[src/rtl/mem_arb.sv]
// Arbitrates instruction fetch and load/store onto one registered memory port; LS wins unless IF starved.
// Latency: grant is combinational in IDLE, memory request registered the next cycle, completion on mem_ack.
// Backpressure: requesters hold req until their grant; only IDLE grants, so a busy port stalls both sides.
module mem_arb #(
    parameter int STARVE_MAX = 4,
    parameter int AW         = 32
) (
    input  logic          clk,
    input  logic          rst,
    input  logic          if_req,
    input  logic [AW-1:0] if_addr,
    output logic          if_gnt,
    output logic          if_rvalid,
    output logic [31:0]   if_rdata,
    input  logic          ls_req,
    input  logic          ls_we,
    input  logic [AW-1:0] ls_addr,
    input  logic [31:0]   ls_wdata,
    input  logic [3:0]    ls_be,
    output logic          ls_gnt,
    output logic          ls_done,
    output logic [31:0]   ls_rdata,
    output logic          mem_req,
    output logic          mem_we,
    output logic [AW-1:0] mem_addr,
    output logic [31:0]   mem_wdata,
    output logic [3:0]    mem_be,
    input  logic          mem_ack,
    input  logic [31:0]   mem_rdata,
    output logic          busy
);

    localparam int SW = $clog2(STARVE_MAX + 2);
    localparam logic [SW-1:0] STARVE_LIM = SW'(STARVE_MAX);

    typedef enum logic [1:0] {
        IDLE,
        IF_WAIT,
        LS_WAIT
    } state_t;

    typedef struct packed {
        logic          we;
        logic [AW-1:0] addr;
        logic [31:0]   wdata;
        logic [3:0]    be;
    } mem_cmd_t;

    state_t        state, state_nxt;
    logic [SW-1:0] starve_cnt, starve_nxt;
    mem_cmd_t      cmd_q, cmd_d;
    logic          if_forced;

    // IF takes the port only once LS has been granted STARVE_MAX times in a row over it
    assign if_forced = if_req && (starve_cnt == STARVE_LIM);

    always_comb begin
        state_nxt  = state;
        starve_nxt = starve_cnt;
        cmd_d      = cmd_q;
        if_gnt     = 1'b0;
        ls_gnt     = 1'b0;
        case (state)
            IDLE: begin
                if (!rst) begin
                    if (ls_req && !if_forced) begin
                        ls_gnt    = 1'b1;
                        state_nxt = LS_WAIT;
                        cmd_d     = '{we: ls_we, addr: ls_addr, wdata: ls_wdata, be: ls_be};
                        if (!if_req)
                            starve_nxt = '0;
                        else if (starve_cnt != STARVE_LIM)
                            starve_nxt = starve_cnt + SW'(1);
                    end else if (if_req) begin
                        if_gnt     = 1'b1;
                        state_nxt  = IF_WAIT;
                        cmd_d      = '{we: 1'b0, addr: if_addr, wdata: 32'h0, be: 4'hF};
                        starve_nxt = '0;
                    end
                end
            end
            IF_WAIT, LS_WAIT: begin
                if (mem_ack)
                    state_nxt = IDLE;
            end
            default: state_nxt = IDLE;
        endcase
    end

    always_ff @(posedge clk or posedge rst) begin
        if (rst) begin
            state      <= IDLE;
            starve_cnt <= '0;
            mem_req    <= 1'b0;
            cmd_q      <= '0;
        end else begin
            state      <= state_nxt;
            starve_cnt <= starve_nxt;
            mem_req    <= (state_nxt != IDLE);
            cmd_q      <= cmd_d;
        end
    end

    assign mem_we    = cmd_q.we;
    assign mem_addr  = cmd_q.addr;
    assign mem_wdata = cmd_q.wdata;
    assign mem_be    = cmd_q.be;
    assign busy      = (state != IDLE);

    // mem_ack outside a wait state is ignored; store completions return zero data
    assign if_rvalid = (state == IF_WAIT) && mem_ack;
    assign if_rdata  = if_rvalid ? mem_rdata : 32'h0;
    assign ls_done   = (state == LS_WAIT) && mem_ack;
    assign ls_rdata  = (ls_done && !cmd_q.we) ? mem_rdata : 32'h0;

endmodule

[config.mk]
export PLATFORM = ihp-sg13g2
export DESIGN_NAME = mem_arb
export DESIGN_NICKNAME = d
export VERILOG_FILES = /design/src/rtl/mem_arb.sv
export SDC_FILE = /design/constraint.sdc
export NUM_CORES = 1
export LEC_CHECK = 0
export BUFFER_PORTS_ARGS = -buffer_cell sg13g2_buf_2
export CAP_MARGIN = 30
export CORE_UTILIZATION = 30
export DETAILED_ROUTE_END_ITERATION = 10
export HOLD_SLACK_MARGIN = 0.15
export PLACE_DENSITY_LB_ADDON = 0.15
export SYNTH_ARGS = -nofsm -noshare
export SYNTH_HDL_FRONTEND = slang
export SYNTH_SLANG_ARGS = --single-unit
[constraint.sdc]
create_clock -name clk -period 2.3 [get_ports clk]
set_input_delay 0.69 -clock clk [delete_from_list [all_inputs] [get_ports clk]]
set_output_delay 0.69 -clock clk [all_outputs]
set_load 0.1 [all_outputs]
After elaboration in Yosys (flattened, before gate mapping)
Index checks and enable logic that the tools add are counted.

Flip-flop bits (word level): 75. Input port bits: 138. Output and inout bits: 139.

Add/subtract/negate cells: 1. Equality and inequality tests: 5. Muxes and demuxes: 20. Bitwise gates (word level): 1. Reduce and logical (&&, ||, !) cells: 14.

Operators by type and width (count): $mux 69 (2); $mux 32 (2); $mux 3 (4); $mux 2 (4); $mux 1 (7); $reduce_bool 2->1 (3); $logic_and 1x1->1 (5); $pmux 2 s2 (1); $reduce_and 4->1 (1); $add 3x1->3 const B (1); $eq 3x3->1 const B (1); $ne 3x2->1 const B (1); $ne 3x3->1 const B (1); $reduce_and 3->1 (1); $eq 2x1->1 const B (1); $eq 2x2->1 const B (1); $logic_not 1->1 (2); $logic_not 2->1 (1); $reduce_or 2->1 (1); $not 1->1 (1).

Depth between registers and ports, before layout
Gate-level depths: netlist of the first run.

Depth in word-level cells: 8. Mapped depth: 7. Depth with buffers taken out: 5.

Worst setup path before layout of the first run
Ideal clock, no wire load.

Kind: input port to output port. From: input port mem_ack. To: output port if_rdata[22]. Arrival: 1.763 ns. Setup slack: -0.153 ns. Stages: 4. Path buffers: 1. Path through: inv_1 nor3_2 buf_1 and2_1.

Cells in the longest elaborated chain, start to end: 2.

Ends and longest elaborated chain: from (decl) (RTL line 28) `input logic mem_ack,`; $logic_and 1x1->1 (RTL line 111) `assign if_rvalid = (state == IF_WAIT) && mem_ack;`; named net if_rvalid (RTL line 13) `output logic if_rvalid,`; $mux 32 (RTL line 112) `assign if_rdata = if_rvalid ? mem_rdata : 32'h0;`; to (decl) (RTL line 14) `output logic [31:0] if_rdata,`.

The timed path passes the listed nets, and every way through them passes these cells.

Worst setup path in the final report of the first run
From: input port mem_ack. To: output port ls_rdata[17].

Cells in the longest elaborated chain, start to end: 3.

Ends and longest elaborated chain: $logic_and 1x1->1 (RTL line 113) `assign ls_done = (state == LS_WAIT) && mem_ack;`; $logic_and 1x1->1 (RTL line 114) `assign ls_rdata = (ls_done && !cmd_q.we) ? mem_rdata : 32'h0;`; $mux 32 (RTL line 114); to (decl) (RTL line 22) `output logic [31:0] ls_rdata,`.

Every way passes these cells.

==> run_results.csv, run 1 <==
group,metric,value,unit
outcome,outcome,"finished with violations",
outcome,violations,"max-fanout violations",
global_routing,grt_pass1_wl,31100,um
critical_path,critPathMaxStageDelay,0.16,ns
global_routing,grt_antenna_before_repair,0,
hold_path,min_path_type,"reg -> reg",
critical_path,worstPathRequired,1.61,ns
global_routing,grt-ovfl-total,0,
die,io_pins,277,
sta,hold_viol,0,
flow_run,cap_violations,0,
critical_path,path_max_fanout,6,
placement,placed_cells,672,
placement,port_buffers,276,
cts,cts_sinks,75,
hold_path,hp-start,"mem_wdata[8]",
sta,grt_setup_unrepaired,"false",
critical_path,crit_chain,"buf_2 -> inv_1 -> nor3_2 -> buf_2 -> buf_1 -> and2_1 -> buf_16",
yosys,yosys.area.top_type,"dfrbpq_1",
sta,min_period_over_period,96.5,%
yosys,synth_top_cell_area_share,52.7,%
yosys,synth.most_common_cell,"dfrbpq_1",
placement,place_area,10600,sq um
yosys,ys.flop_type,"dfrbpq_1",
finish,diodes,0,
detailed_routing,totalWireLength,21200,um
critical_path,cp-end-kind,"primary output",
sta,slew_viol_final,0,
detailed_routing,vias,3537,
yosys,synth.area.top_cells,"dfrbpq_1, mux2_1, and2_1",
critical_path,r2r-start,"starve_cnt[0]",
placement,dpl.hpwl,18300,um
die,start_util,31.2,%
critical_path,worst_r2r_endpoint,"mem_addr[5]",
sta,period_minus_slack,2.22,ns
detailed_routing,ant_nets,0,
die,die_height,187,um
cts,clock_latency,0.30,ns
yosys,syn_avg_cell_area,18.7,sq um
yosys,yosysWarnings,1,
sta,finalSetupTns,0,ns
hold_path,worst_hold_path.num_cells,2,
detailed_routing,avgRoutedWirePerCell,30.5,um
yosys,synth_area,6970,sq um
finish,stdcell_area,11400,sq um
yosys,syn_inst,372,
cts,htreeDepth,4,
critical_path,cp-start-kind,"primary input",
sta,skew,0.0119,ns
critical_path,cp_slowest_cell,"and2_1",
die,die_w,187,um
finish,instances_no_fill,695,
power_and_ir_drop,peakVddDrop,0.00739,V
sta,slew_headroom,87.0,%
power_and_ir_drop,power_density,521,nW/um^2
hold_path,min_to,"mem_wdata[8]",
detailed_routing,first_pass_iters,4,
global_routing,track_usage,7.98,%
detailed_routing,drt-initial-drc-count,131,
yosys,synthTopCellsByCount,"dfrbpq_1, and2_1, mux2_1",
placement,gp_routability_congestion,0.670,
die,coreArea,22400,sq um
yosys,synth_nets,510,
finish,syn2layout_area_growth,63.7,%
sta,worst_pin_slew,0.325,ns
finish,final_nets,830,
cts,ctsRootBufferMaster,"buf_8",
yosys,synthDistinctLibCells,23,
detailed_routing,vias_per_cell,5.09,
critical_path,crit_arrival,1.53,ns
finish,drive_gt1_share,46.0,%
cts,clkSlewWorstSetupHoldPaths,0.03,ns
sta,drv_fanout,1,
yosys,synth-seq-area-share,52.7,%
die,dieArea,35100,sq um
cts,cts_tree,"done",
critical_path,worst_path_most_repeated_cell,"buf_2",
power_and_ir_drop,p_leak,804,nW
power_and_ir_drop,finalPower,0.00594,W
detailed_routing,drc_errors,0,
die,std_cell_rows,39,
die,tap_cells,0,
cts,cts_buffer_depth,2,
cts,cts_buffers,17,
critical_path,path_class,"in -> out",
sta,clock.fmax,451,MHz
critical_path,reg2regPathDepth,7,
yosys,synth-seq-cells,75,
sta,hold_slack,0.282,ns
critical_path,r2r_setup_slack,0.77,ns
global_routing,grt_max_degree,17,
global_routing,grt_pass1_vias,3971,
sta,finalSetupViolations,0,
## stage by stage
step | setup WS, ns | utilization [%]
CTS | 0.0318 | 50.9
global placement | 0.0862 | 47.4
global route | 0.00374 | 51.0
detailed placement | 0.0386 | 47.4
finish | 0.0812 | 51.0
floorplan | 0.131 | -
## critical path, delay by kind of cell
family / cells / cell delay (ns)
buffers and inverters: 5 / 0.52
and+or+nand+nor: 2 / 0.31
## flip-flops by register name (all words and copies together), names as in the netlist
name,cells
mem_wdata,32
starve_cnt,3
mem_addr,32
mem_req,1
state,2
mem_be,4
mem_we,1
## how the worst max path moves through the flow
| stage | from | end | slack [ns] | cells after the start |
|---|---|---|---|---|
| 2_1_floorplan | if_req | if_gnt | 0.13 | 5 |
| 3_3_place_gp | mem_ack | ls_rdata[2] | 0.09 | 7 |
| 3_5_place_dp | mem_ack | ls_rdata[9] | 0.04 | 7 |
| 4_1_cts | mem_ack | ls_rdata[9] | 0.03 | 7 |
| 5_1_grt | mem_ack | ls_rdata[13] | 0.004 | 7 |
| 6_report | mem_ack | ls_rdata[17] | 0.08 | 7 |
## routing by layer
layer | global-route usage, % | vias up | wire length [um]
Metal4 | 0 | 2 | 73
Metal2 | 18.8 | 1618 | 11100
Metal1 | - | 1900 | -
Metal3 | 13.6 | 17 | 10000
Metal5 | 0 | - | 2
## cell type report
class,count,area [sq um]
flip-flops and latches,75,3670
fillers,1275,11000
clock buffers,17,749
inverters,46,258
clock inverters,5,27.2
repair buffers,323,4040
multi-input cells,229,2660
## placed cells by master (no fill, tap or decap), types with 3 or more instances in the layout
master and count:
buf_16 47, buf_2 250, and2_1 53, buf_8 4, dfrbpq_1 75, inv_1 49
nand2_1 38, buf_1 38, and2_2 12, nor3_2 3, o21ai_1 41, a22oi_1 5
mux2_1 64
## logic make-up (layout without fill, tap and decap cells)
| family | count (synthesis) | after routing | share of synthesized area [%] |
|---|---|---|---|
| DFF | 75 | 75 | 52.7 |
| and+or+nand+nor | 117 | 117 | 14.7 |
| xor gates and xnor gates | 1 | 1 | 0.208 |
| muxes | 64 | 64 | 16.7 |
| buffers and inverters | 68 | 391 | 9.40 |
| AOI/OAI and AO/OA | 47 | 47 | 6.25 |
## timing repair
action / 4_1_cts / 5_1_grt
setup buffers: 0 / 1
gates resized for setup: 0 / 8
hold buffers: 0 / 0
setup endpoints to repair: 0 / 25
## power breakdown
group / internal (W) / total (W) / switching, W
clock network: 0.00105 / 0.00148 / 0.000437
registers: 0.00220 / 0.00231 / 0.000115
logic: 0.000540 / 0.00215 / 0.00161
total: 0.00378 / 0.00594 / 0.00216
(Power assumes the default switching activity.)
==> inputs of run 2 (changes only) <==
- CORE_UTILIZATION: 30 -> 40
==> run 2 against run 1 <==
Against the previous run: the run still ends with max-fanout violations unresolved; combinational power increased by 2%; count of clock-buffer cells in the layout unchanged; routed wire length is 1.4% lower; clock power down 42%; critical path type unchanged; critical endpoint is now ls_rdata[8]; highest routed layer is now Metal4.
==> run_results.csv, run 2 (synthesis gave the netlist of run 1 again) <==
group,metric,value,unit
cts,htreeDepth,4,
die,start_util,41.2,%
critical_path,path_class,"in -> out",
sta,hold_viol,0,
hold_path,worst_hold_path.num_cells,2,
die,std_cell_rows,34,
power_and_ir_drop,clkPwrFrac,16.1,%
outcome,violations,"max-fanout violations",
power_and_ir_drop,switching_share,38.6,%
finish,utilization,68.7,%
detailed_routing,avgRoutedWirePerCell,30.0,um
cts,clkSlewWorstSetupHoldPaths,0.03,ns
power_and_ir_drop,p_comb_share,40.8,%
critical_path,worstPathRequired,1.61,ns
detailed_routing,vias_per_cell,5.25,
sta,finalSetupViolations,0,
detailed_routing,metal2_length,11600,um
die,tap_cells,0,
sta,drv_fanout,1,
cts,cts_tree,"done",
outcome,outcome,"finished with violations",
power_and_ir_drop,internal-power,0.00329,W
detailed_routing,totalWireLength,20900,um
hold_path,min_path_type,"reg -> reg",
cts,clock_latency,0.32,ns
global_routing,grt_max_degree,17,
detailed_routing,drt-initial-drc-count,173,
power_and_ir_drop,p_switching,0.00207,W
critical_path,crit_arrival,1.53,ns
placement,dpl.hpwl,18200,um
cts,ctsRootBufferMaster,"buf_4",
global_routing,grt-ovfl-total,0,
sta,grt_setup_unrepaired,"false",
sta,skew,0.00468,ns
finish,final_common_cell,"buf_2",
sta,period_minus_slack,2.22,ns
die,dieArea,27900,sq um
global_routing,track_usage,9.86,%
placement,place_area,11200,sq um
flow_run,cap_violations,0,
finish,syn2layout_area_growth,66.8,%
detailed_routing,ant_nets,0,
finish,most-common-layout-cells,"buf_2, dfrbpq_1, mux2_1, and2_1, inv_1",
detailed_routing,metal4_length,209,um
power_and_ir_drop,peakVddDrop,0.0123,V
power_and_ir_drop,power_density,462,nW/um^2
critical_path,path_max_fanout,7,
critical_path,r2r_setup_slack,0.79,ns
detailed_routing,drc_errors,0,
power_and_ir_drop,share_seq_of_total_power,43.1,%
cts,cts_sinks,75,
cts,cts_buffer_depth,2,
finish,final_nets,830,
finish,drive_gt1_share,45.3,%
sta,slew_viol_final,0,
die,die_height,167,um
die,io_pins,277,
cts,cts_resized,0,
critical_path,reg2regPathDepth,6,
sta,min_period_over_period,96.7,%
detailed_routing,first_pass_iters,4,
finish,instances_no_fill,695,
global_routing,grt_pass1_wl,30300,um
power_and_ir_drop,p_leak,464,nW
finish,diodes,0,
global_routing,grt_pass1_vias,3873,
placement,gp_routability_congestion,0.643,
critical_path,cp-start-kind,"primary input",
detailed_routing,wl_metal3,9060,um
die,coreArea,16900,sq um
critical_path,cp-end-kind,"primary output",
finish,stdcell_area,11600,sq um
placement,port_buffers,276,
die,die_w,167,um
sta,finalSetupTns,0,ns
cts,cts_buffers,17,
placement,placed_cells,671,
sta,slew_headroom,84.6,%
detailed_routing,vias,3651,
sta,worst_pin_slew,0.385,ns
sta,clock.fmax,450,MHz
global_routing,grt_antenna_before_repair,0,
[run 2: timing repair]
item                                    4_1_cts  5_1_grt
hold endpoints to repair                      0        0
pin swaps                                     1        1
hold buffers                                  0        0
endpoints found under the setup margin        1       19
setup buffers                                 0        2
[run 2: worst max-delay path: stages]
cell	delay [ns]
buf_2	0.07
inv_1	0.08
nor3_2	0.13
buf_8	0.11
buf_1	0.12
and2_1	0.12
buf_2	0.22
[run 2: path summary, 6_finish.rpt]
path                                 endpoint           from
worst min-delay path            mem_wdata[11]  mem_wdata[11]
worst min register to register  mem_wdata[11]  mem_wdata[11]
worst max register to register   mem_addr[17]  starve_cnt[0]
max in group asynchronous        mem_addr[17]            rst
min in group asynchronous            state[0]            rst
worst max-delay path              ls_rdata[8]        mem_ack
[run 2: metrics by stage]
step	worst slack [ns]	hold WS, ns	power, W
floorplan	0.131	0.283	0.00394
global placement	0.0562	0.273	0.00450
detailed placement	0.000178	0.278	0.00452
CTS	0.0190	0.288	0.00540
global route	0.0240	0.296	0.00554
finish	0.0753	0.282	0.00536
[run 2: final cells by class]
cell class | count | area (sq um)
Clock buffer | 17 | 392
Clock inverter | 5 | 27.2
Fill cell | 807 | 5290
Inverter | 46 | 258
Multi-Input combinational cell | 229 | 2650
Sequential cell | 75 | 3670
Timing Repair Buffer | 323 | 4610
[run 2: metal layers]
layer	GRT usage [%]	vias to the layer above	part of all wire, %
Metal5	0	-	0
Metal4	0	0	1.0
Metal3	15.2	44	43
Metal2	25.5	1708	56
Metal1	-	1899	-
[run 2: power by group through the flow]
stage	logic [W]	registers, W	clock network [W]
after detailed placement	0.00219	0.00233	0
after CTS	0.00220	0.00231	0.000884
after global routing	0.00226	0.00234	0.000932
final	0.00219	0.00231	0.000865
after global placement	0.00218	0.00232	0
after floorplan	0.000540	0.00340	0
